===== src/rtl/irrigation_valve_sequencer.sv =====
// Moore valve sequencer: sprinkler / drip / sprinkler-then-drip runs timed by a tick prescaler, then a holdoff.
// Optional IRR_RUN_COUNTER_EN adds a saturating run_count of completed runs.
module irrigation_valve_sequencer #(
   parameter int TICK_DIV   = 1000,
   parameter int SPR_TICKS  = 30,
   parameter int MIX_TICKS  = 22,
   parameter int DRIP_TICKS = 60,
   parameter int HOLD_TICKS = 10
) (
   input  logic       clk,
   input  logic       rst_n,
   input  logic [2:0] type_of_irrigation_state,
   input  logic       water_ok,
   input  logic       fault_clr,
   output logic       sprinkler_valve,
   output logic       drip_valve,
   output logic       pump_on,
   output logic       busy,
   output logic       error
`ifdef IRR_RUN_COUNTER_EN
   ,
   output logic [7:0] run_count
`endif
);

   localparam int MAX_A = (SPR_TICKS > MIX_TICKS) ? SPR_TICKS : MIX_TICKS;
   localparam int MAX_B = (DRIP_TICKS > HOLD_TICKS) ? DRIP_TICKS : HOLD_TICKS;
   localparam int MAX_T = (MAX_A > MAX_B) ? MAX_A : MAX_B;
   localparam int TW    = $clog2(MAX_T) + 1;
   localparam int PW    = $clog2(TICK_DIV) + 1;

   typedef enum logic [2:0] {
      IDLE, SPRINK, MIX_SPR, GAP, MIX_DRIP, DRIP, HOLD, FAULT
   } state_t;

   state_t          state, nxt;
   logic [PW-1:0]   presc;
   logic [TW-1:0]   tmr;
   logic [TW-1:0]   phase_last;
   logic            timed;
   logic            tick_done;
   logic            phase_done;
   logic            multi_hot;

   assign multi_hot  = |(type_of_irrigation_state & (type_of_irrigation_state - 3'd1));
   assign tick_done  = (presc == PW'(TICK_DIV - 1));
   assign phase_done = tick_done && (tmr == phase_last);

   always_ff @(posedge clk or negedge rst_n) begin
      if (!rst_n) begin
         state <= IDLE;
      end else begin
         state <= nxt;
      end
   end

   // Counters restart on every state entry and only run inside timed phases, so they never wrap.
   always_ff @(posedge clk or negedge rst_n) begin
      if (!rst_n) begin
         presc <= '0;
         tmr   <= '0;
      end else if (nxt != state || !timed) begin
         presc <= '0;
         tmr   <= '0;
      end else if (tick_done) begin
         presc <= '0;
         tmr   <= tmr + TW'(1);
      end else begin
         presc <= presc + PW'(1);
      end
   end

   always_comb begin
      nxt        = state;
      timed      = 1'b0;
      phase_last = '0;
      case (state)
         IDLE: begin
            if (type_of_irrigation_state != 3'b000) begin
               if (!water_ok || multi_hot) begin
                  nxt = FAULT;
               end else if (type_of_irrigation_state == 3'b100) begin
                  nxt = SPRINK;
               end else if (type_of_irrigation_state == 3'b010) begin
                  nxt = DRIP;
               end else begin
                  nxt = MIX_SPR;
               end
            end
         end
         SPRINK: begin
            timed      = 1'b1;
            phase_last = TW'(SPR_TICKS - 1);
            if (!water_ok)       nxt = FAULT;
            else if (phase_done) nxt = HOLD;
         end
         MIX_SPR: begin
            timed      = 1'b1;
            phase_last = TW'(MIX_TICKS - 1);
            if (!water_ok)       nxt = FAULT;
            else if (phase_done) nxt = GAP;
         end
         GAP: begin
            if (!water_ok) nxt = FAULT;
            else           nxt = MIX_DRIP;
         end
         MIX_DRIP, DRIP: begin
            timed      = 1'b1;
            phase_last = TW'(DRIP_TICKS - 1);
            if (!water_ok)       nxt = FAULT;
            else if (phase_done) nxt = HOLD;
         end
         HOLD: begin
            timed      = 1'b1;
            phase_last = TW'(HOLD_TICKS - 1);
            if (phase_done) nxt = IDLE;
         end
         FAULT: begin
            if (fault_clr && water_ok) nxt = IDLE;
         end
         default: nxt = IDLE;
      endcase
   end

   always_comb begin
      sprinkler_valve = 1'b0;
      drip_valve      = 1'b0;
      busy            = 1'b0;
      error           = 1'b0;
      case (state)
         SPRINK, MIX_SPR: begin
            sprinkler_valve = 1'b1;
            busy            = 1'b1;
         end
         MIX_DRIP, DRIP: begin
            drip_valve = 1'b1;
            busy       = 1'b1;
         end
         GAP, HOLD: busy  = 1'b1;
         FAULT:     error = 1'b1;
         default: ;
      endcase
   end

   assign pump_on = sprinkler_valve | drip_valve;

`ifdef IRR_RUN_COUNTER_EN
   always_ff @(posedge clk or negedge rst_n) begin
      if (!rst_n) begin
         run_count <= 8'd0;
      end else if (nxt == HOLD && state != HOLD && run_count != 8'hFF) begin
         run_count <= run_count + 8'd1;
      end
   end
`endif

endmodule


===== config.mk =====
export PLATFORM = ihp-sg13g2
export DESIGN_NAME = irrigation_valve_sequencer
export DESIGN_NICKNAME = d
export VERILOG_FILES = /design/src/rtl/irrigation_valve_sequencer.sv
export SDC_FILE = /design/constraint.sdc
export NUM_CORES = 1
export LEC_CHECK = 0
export ABC_AREA = 1
export BUFFER_PORTS_ARGS = -buffer_cell sg13g2_buf_2
export CORE_AREA = 18 18 81 84
export DETAILED_ROUTE_END_ITERATION = 8
export DIE_AREA = 0 0 99 102
export GPL_ROUTABILITY_DRIVEN = 0
export PLACE_DENSITY = 0.84
export SKIP_CTS_REPAIR_TIMING = 1
export SLEW_MARGIN = 30
export SYNTH_ARGS = -nofsm -noshare
export SYNTH_HDL_FRONTEND = slang
export SYNTH_SLANG_ARGS = --single-unit

===== constraint.sdc =====
create_clock -name clk -period 3.3 [get_ports clk]
set_input_delay 0.165 -clock clk [delete_from_list [all_inputs] [get_ports clk]]
set_output_delay 0.165 -clock clk [all_outputs]
set_load 0.01 [all_outputs]

==> results of run 1 <==
worst max-delay path, delay by kind of cell, from the launching register on:
| family | cells | cell delay, ns |
|---|---|---|
| buffers and inverters | 3 | 0.36 |
| XOR/XNOR | 2 | 0.20 |
| flip-flops | 1 | 0.27 |
| AND/OR/NAND/NOR | 9 | 0.83 |
where the power goes:
group | internal [uW] | switching [uW]
logic | 105 | 200
registers | 373 | 21.3
clock network | 33.0 | 55.9
cell type report:
cell class,instances,share of cell area (%)
inverters,30,6.47
multi-input cells,126,46.2
clock buffers,5,1.76
repair buffers,15,5.00
clock inverters,3,0.633
flip-flops and latches,21,39.9
layer usage:
metal	global-route usage, %	vias up	routed length (um)
Metal5	0	-	0
Metal1	-	614	-
Metal4	0	0	54
Metal2	14.2	501	2030
Metal3	8.18	16	1580
stage by stage:
stage | cells | worst slack, ns | instance area (sq um) | total power [uW] | hold slack, ns
after floorplan | 179 | 1.87 | 2410 | 631 | 0.262
after global placement | 192 | 1.64 | 2520 | 694 | 0.288
after detailed placement | 192 | 1.60 | 2520 | 703 | 0.296
after CTS | 200 | 1.51 | 2580 | 789 | 0.203
after global routing | 200 | 1.33 | 2580 | 839 | 0.196
final | 200 | 1.51 | 2580 | 789 | 0.206
worst max-delay path by stage:
| stage | start | to | slack (ns) |
|---|---|---|---|
| after global placement | presc[0] | presc[2] | 1.64 |
| final | state[0] | presc[1] | 1.51 |
| after detailed placement | state[1] | presc[0] | 1.60 |
| after CTS | presc[0] | presc[1] | 1.51 |
| after global routing | presc[0] | presc[1] | 1.33 |
| after floorplan | state[0] | presc[3] | 1.87 |
registers in the layout (all words and copies together), names as in the netlist:
register,count
state,3
presc,11
tmr,7
Yosys cell counts, drive strengths merged:
cell type,number,area [sq um]
a21o,1,12.7
a21oi,8,78.0
a22oi,1,10.8
and2,1,9.07
buf,2,23.6
dfrbpq,21,1030
inv,30,167
nand2,37,287
nand2b,1,9.07
nand3,10,90.7
nand4,2,21.8
nor2,18,145
nor2b,8,76.2
nor3,17,154
o21ai,4,36.3
xnor2,17,247
xor2,1,14.5
cell families (layout without fill, tap and decap cells):
group	Yosys count	in the layout
buffers and inverters	32	53
DFF	21	21
xor gates and xnor gates	18	18
AOI/OAI and AO/OA	14	14
and+or+nand+nor	94	94
==> reports/metrics.cfg, run 1 <==
[final_layout]
antenna_cells=0
fin_util_pct=64.3
areaGrowthSynthToFinish_pct=6.92
register_area_sq_mm=0.00103
mostFrequentLayoutCells=nand2_1, inv_1, dfrbpq_1
final_common_cell=nand2_1
drive_gt1_share_pct=14.5
nets=206
nFillCells=217
multi_input_area_sq_mm=0.00119

[logic_synthesis]
yosysWarnings=1
synthSimpleGateAreaFrac_pct=32.9
synth_xor_area_share_pct=10.8
synth_comb_area_leader=simple AND/OR/NAND/NOR gates
ys_seq_elements=21
muxShareOfSynthArea_pct=0
ys_types=23
yosysSeqAreaShare_pct=42.7
syn_inst=179
syn-cell-area_sq_mm=0.00241
synth_compound_area_share_pct=5.72
syn_nets=186
synth_area_per_cell_sq_um=13.5

[route]
drtIter0Drc=59
first_pass_iters=4
drc=0
wl_um=3660
viasPerCell=5.66
via_count=1131
ant_nets=0
wl_per_cell_um=18.3

[floorplan]
initial_utilization_pct=60.1
io_pins=12
die_h_um=102
die_x_um=99
die-area_sq_mm=0.0101
rows=17
core_sq_mm=0.00401
n_tap_cell=0

[worst_setup_path]
r2r_start=state[0]
ff2ff_setup_slack_ns=1.51
cp_cell_sequence=inv_1, nand2_1, nand2_1, nand2_1, xnor2_1, nand3_1, nand2_1, nand2_1, nand2_1, nand2_2, xnor2_1, inv_1, buf_1, nor3_1
cp.required_ns=3.36
worstSetupPathType=flip-flop to flip-flop
slowest_delay_ns=0.27
cp_slowest_cell=dfrbpq_1
worstRegToRegCells=14
cp.arrival_ns=1.85
crit_path_end_kind=flip-flop
critPathMaxFanout=8
cp-start-kind=flip-flop
rr_endpoint=presc[1]
crit_path_frequent_cell=nand2_1

[sta]
max_slew_margin_pct=90.1
period_needed_ns=1.79
period_share_pct=54.4
tightestPinTransition_ns=0.248
max_freq_ghz=0.557
slew_viol_final=0
rsz0062_at_grt=false
drv_fanout=0
hold_viol_final=0
tns_ns=0
skew_ns=0.00505
finalSetupViolations=0

[global_routing]
antenna_found_initial=0
grt_use_total_pct=5.45
first_global_vias=1072
grt_max_degree=9
grt_pass1_wl_um=6110
overflow=0

[clock_network]
max-clock-path-buffers=2
cts_tree=built
cts_buffers=5
cts_sinks=21
h-tree-depth=2
cts.clk_slew.worst_paths_ns=0.07
clk_latency_ns=0.20
root_buffer=buf_2

[run_status]
status=finished clean

[pwr]
powerDensity_mw_per_mm2=306
ir_worst_vdd_v=0.00157
leakagePower_uw=0.0978

[min_path]
holdCritPathClass=input port to asynchronous set/reset pin

[place]
io_buffers=11
hpwl_um=2830

[run]
drv_cap=0

No activity file was read; power rests on OpenSTA's default activity.
==> run 2: changes to the inputs <==
--- a/config.mk
+++ b/config.mk
@@ -7,11 +7,11 @@
 export LEC_CHECK = 0
 export ABC_AREA = 1
 export BUFFER_PORTS_ARGS = -buffer_cell sg13g2_buf_2
-export CORE_AREA = 18 18 81 84
+export CORE_MARGIN = 18
+export CORE_UTILIZATION = 59
 export DETAILED_ROUTE_END_ITERATION = 8
-export DIE_AREA = 0 0 99 102
 export GPL_ROUTABILITY_DRIVEN = 0
-export PLACE_DENSITY = 0.84
+export PLACE_DENSITY = 0.81
 export SKIP_CTS_REPAIR_TIMING = 1
 export SLEW_MARGIN = 30
 export SYNTH_ARGS = -nofsm -noshare
==> constraint.sdc (replaced) <==
create_clock -name clk -period 1.9 [get_ports clk]
set_input_delay 0.095 -clock clk [delete_from_list [all_inputs] [get_ports clk]]
set_output_delay 0.095 -clock clk [all_outputs]
set_load 0.01 [all_outputs]
==> run 2 against run 1 <==
Against the previous run:
- final area grew 1.9%
- clock-buffer cell count is the same
- non-clock buffer count increased by 4
- power rose by 80%
- routed wire length up 5.5%
- critical path depth did not move
- setup slack got worse by 1.3 ns
- critical path type unchanged
- critical endpoint is now presc[2]
- largest power group unchanged
==> reports/metrics.cfg, run 2 (same netlist as run 1, synthesis figures left out) <==
[run_status]
status=finished clean

[final_layout]
max_flop_register=presc
drive_gt1_share_pct=17.6
final_common_cell=nand2_1
largest_reg_flops=11
mostFrequentLayoutCells=nand2_1, inv_1, dfrbpq_1
areaGrowthSynthToFinish_pct=8.95
nets=210
antenna_cells=0
reg.largest.list=presc (11), tmr (7), state (3)

[clock_network]
root_buffer=buf_2
h-tree-depth=2
cts_buffers=5
cts_tree=built
max-clock-path-buffers=2
clk_latency_ns=0.20
cts.clk_slew.worst_paths_ns=0.07
cts_sinks=21

[floorplan]
die_x_um=99.9
core_sq_mm=0.00383
n_tap_cell=0
die_h_um=99.9
initial_utilization_pct=62.9
io_pins=12
rows=16
die-area_sq_mm=0.00999

[place]
io_buffers=11
hpwl_um=2910

[run]
drv_cap=0

[worst_setup_path]
cp-start-kind=flip-flop
critPathMaxFanout=8
cp.arrival_ns=1.78
worstSetupPathType=flip-flop to flip-flop
crit_path_end_kind=flip-flop
cp.required_ns=1.97

[pwr]
powerDensity_mw_per_mm2=541
swShare_pct=35.5
seqPwrFrac_pct=48.9
clkPwrFrac_pct=11.2
ir_worst_vdd_v=0.00822
leakagePower_uw=0.0869
p_total_uw=1420
combPwrFrac_pct=40.0
power.internal_uw=917
p_switching_uw=506

[sta]
hold_viol_final=0
tightestPinTransition_ns=0.237
finalSetupViolations=0
skew_ns=0.00921
drv_fanout=0
rsz0062_at_grt=false
period_needed_ns=1.71
max_slew_margin_pct=90.6
period_share_pct=90.1
tns_ns=0
slew_viol_final=0
max_freq_ghz=0.584

[global_routing]
grt_use_total_pct=5.88
overflow=0
first_global_vias=1164
antenna_found_initial=0
grt_pass1_wl_um=6290
grt_max_degree=9

[route]
first_pass_iters=4
drc=0
wl_um=3860
via_count=1166
ant_nets=0
wl_per_cell_um=18.9
viasPerCell=5.72
drtIter0Drc=134

[min_path]
holdCritPathClass=input port to asynchronous set/reset pin

==> run 2: through the flow <==
step / hold slack, ns / instances / area [sq um] / setup WS (ns) / utilization [%]
6_report: 0.116 / 204 / 2630 / 0.189 / 68.6
5_1_grt: 0.0993 / 204 / 2630 / 0.0288 / 68.6
4_1_cts: 0.115 / 200 / 2580 / 0.119 / 67.3
3_5_place_dp: 0.299 / 192 / 2520 / 0.169 / 65.7
3_3_place_gp: 0.287 / 192 / 2520 / 0.200 / 65.7
2_1_floorplan: 0.192 / 179 / 2410 / 0.471 / -
==> run 2: routing by layer <==
layer | global-route usage, % | routed length (um) | up-vias
Metal2 | 15.5 | 2010 | 499
Metal4 | 0.404 | 165 | 0
Metal3 | 8.55 | 1690 | 43
Metal1 | - | - | 624
Metal5 | 0 | 0 | -
==> run 2: final cells by class <==
class | count | area [sq um]
sequential | 21 | 1030
inverter | 30 | 169
clock inverter | 3 | 16.3
clock buffer | 5 | 45.4
fill | 190 | 1200
timing repair buffer | 19 | 167
multi-input combinational | 126 | 1200
==> run 2: power groups by stage <==
stage	Clock [uW]	Sequential [uW]	Combinational [uW]
CTS	161	686	535
global placement	0	693	511
floorplan	0	687	409
finish	159	695	569
global route	181	697	630
detailed placement	0	697	532
==> run 2: critical path: stages, from the launching register on <==
cell and delay, ns:
dfrbpq_2 0.24, nor2_1 0.13, nand2_1 0.13, nand2_1 0.07, xnor2_1 0.06, nor2_1 0.08
nand3_1 0.18, nand2_2 0.08, nand2_2 0.07, nand4_1 0.05, nand2_1 0.06, nor2b_2 0.06
inv_1 0.09, buf_1 0.15, nor3_1 0.11
==> run 2: final timing paths <==
path | from | slack [ns] | cells after the start | end
max in group asynchronous | rst_n | 1.47 | 2 | presc[1]
worst max-delay path | state[0] | 0.19 | 14 | presc[2]
worst min register to register | presc[0] | 0.32 | 1 | presc[0]
min in group clk | water_ok | 0.20 | 4 | state[0]
worst max register to register | state[0] | 0.19 | 14 | presc[2]
worst min-delay path | rst_n | 0.12 | 1 | state[2]
==> run 3: changes to the inputs <==
--- a/config.mk
+++ b/config.mk
@@ -5,7 +5,7 @@
 export SDC_FILE = /design/constraint.sdc
 export NUM_CORES = 1
 export LEC_CHECK = 0
-export ABC_AREA = 1
+export ABC_CLOCK_PERIOD_IN_PS = 1900
 export BUFFER_PORTS_ARGS = -buffer_cell sg13g2_buf_2
 export CORE_MARGIN = 18
 export CORE_UTILIZATION = 59
==> constraint.sdc (replaced) <==
create_clock -name clk -period 1.9 [get_ports clk]
set_input_delay 0.095 -clock clk [delete_from_list [all_inputs] [get_ports clk]]
set_output_delay 0.095 -clock clk [all_outputs]
set_load 0.02 [all_outputs]
==> run 3 against run 2 <==
Against the previous run:
- flip-flop and latch count is the same
- clock skew shrank 0.0039 ns
- first-iteration DRC count shrank 36%
- fmax grew 11%
- combinational power shrank 21%
- cell count shrank 9.8%
- die area grew 0.57%
- final area shrank 1.4%
- sequential share of layout area grew 0.34 points
- global-route usage grew 0.32 points
- synthesized cell count shrank 8.9%
- largest cell class unchanged
- largest power group unchanged
- highest routed layer unchanged
==> reports/metrics.cfg, run 3 <==
[run_status]
status=finished clean

[logic_synthesis]
synthTopCellsByArea=dfrbpq_1, nor2_1, xnor2_1
synth_area_per_cell_sq_um=14.9
synth_top_area_cell=dfrbpq_1
yosysTopAreaCellShare_pct=42.3
ys_seq_elements=21
syn_inst=163
ys.flop_type=dfrbpq_1
syn-cell-area_sq_mm=0.00243
synth_most_common_cell=nor2_1
ys_types=34
yosysWarnings=1
syn_nets=170
yosysSeqAreaShare_pct=42.3
synth_common_cells=nor2_1, dfrbpq_1, nand2_1, xnor2_1, a21oi_1

[worst_setup_path]
r2r_start=state[1]
worstSetupPathType=flip-flop to flip-flop
worstRegToRegCells=8
cp_cell_sequence=buf_1, inv_1, nor2_1, a21oi_1, nor2_1, or4_1, nand2_1, nor2_1
crit_path_frequent_cell=nor2_1
cp-start-kind=flip-flop
critPathMaxFanout=8
slowest_delay_ns=0.27
path_delay_family=simple AND/OR/NAND/NOR gates
rr_endpoint=tmr[4]
cp.required_ns=1.97
ff2ff_setup_slack_ns=0.36
cp.arrival_ns=1.61
path_buf_inv=2
cp_slowest_cell=dfrbpq_1
crit_path_end_kind=flip-flop

[floorplan]
initial_utilization_pct=63.0
rows=16
io_pins=12
die_h_um=100
die-area_sq_mm=0.0100
n_tap_cell=0
core_sq_mm=0.00386
die_x_um=100

[route]
via_count=1170
drtIter0Drc=86
wl_per_cell_um=22.3
wl_um=4110
ant_nets=0
drc=0
first_pass_iters=4
viasPerCell=6.36

[global_routing]
antenna_found_initial=0
first_global_vias=1123
grt_max_degree=9
grt_use_total_pct=6.20
grt_pass1_wl_um=6750
overflow=0

[sta]
hold_viol_final=0
skew_ns=0.00531
slew_viol_final=0
tightestPinTransition_ns=0.221
finalSetupViolations=0
rsz0062_at_grt=false
max_freq_ghz=0.649
max_slew_margin_pct=91.2
period_share_pct=81.1
period_needed_ns=1.54
setup_slack_ns=0.359
tns_ns=0
drv_fanout=0

[pwr]
ir_worst_vdd_v=0.00379
leakagePower_uw=0.0888
powerDensity_mw_per_mm2=503

[run]
drv_cap=0

[final_layout]
areaGrowthSynthToFinish_pct=6.49
fin_cells=184
final_common_cell=nor2_1
nets=190
largest_reg_flops=11
drive_gt1_share_pct=13.6
reg.largest.list=presc (11), tmr (7), state (3)
mostFrequentLayoutCells=nor2_1, dfrbpq_1, buf_2
fin_util_pct=67.1
antenna_cells=0
max_flop_register=presc

[clock_network]
cts_buffers=5
cts_tree=built
clk_latency_ns=0.19
h-tree-depth=2
cts_sinks=21
max-clock-path-buffers=2
cts.clk_slew.worst_paths_ns=0.06
root_buffer=buf_2

[place]
io_buffers=11
pre_cts_ws_ns=0.402
dp.cells=176
hpwl_um=3190

[min_path]
holdCritPathClass=input port to asynchronous set/reset pin

-- run 3: cell families (layout without fill, tap and decap cells) --
family / after synthesis / in the layout / synth area share (%)
AO/OA/AOI/OAI: 23 / 23 / 9.92
multiplexers: 1 / 1 / 0.746
AND/OR/NAND/NOR: 83 / 83 / 30.0
XOR/XNOR: 21 / 21 / 12.5
flip-flops: 21 / 21 / 42.3
buffers and inverters: 14 / 35 / 4.55
-- run 3: where the power goes --
group | internal, uW | switching (uW) | total (uW)
combinational | 170 | 280 | 451
clock | 57.2 | 90.0 | 147
sequential | 659 | 45.5 | 704
-- run 3: layout make-up --
cell class	count	area (sq um)
multi-input combinational	128	1290
clock inverter	3	16.3
sequential	21	1030
fill	201	1270
inverter	7	41.7
timing repair buffer	20	165
clock buffer	5	45.4
-- run 3: per-layer routing --
| metal | global-route usage [%] | share of wire, % | wire length, um | up-vias |
|---|---|---|---|---|
| Metal1 | - | - | - | 602 |
| Metal2 | 17.4 | 58 | 2390 | 530 |
| Metal3 | 8.36 | 38 | 1560 | 38 |
| Metal4 | 0.199 | 3.7 | 150 | 0 |
| Metal5 | 0 | 0 | 0 | - |
-- run 3: per-stage QoR --
step	instance area, sq um	hold slack, ns	power [uW]
final	2590	0.128	1300
after global routing	2590	0.110	1370
after CTS	2590	0.129	1300
after detailed placement	2530	0.306	1160
after global placement	2530	0.306	1140
after floorplan	2430	0.192	1030
-- run 3: worst max path at each step --
stage               depth (start not counted)  slack, ns        to     start
floorplan                                   7       0.60    tmr[6]  presc[7]
global placement                            7       0.47  state[0]  state[1]
detailed placement                          8       0.40    tmr[4]  state[1]
CTS                                         8       0.37    tmr[4]  state[1]
global route                                8       0.24    tmr[4]  state[1]
finish                                      8       0.36    tmr[4]  state[1]
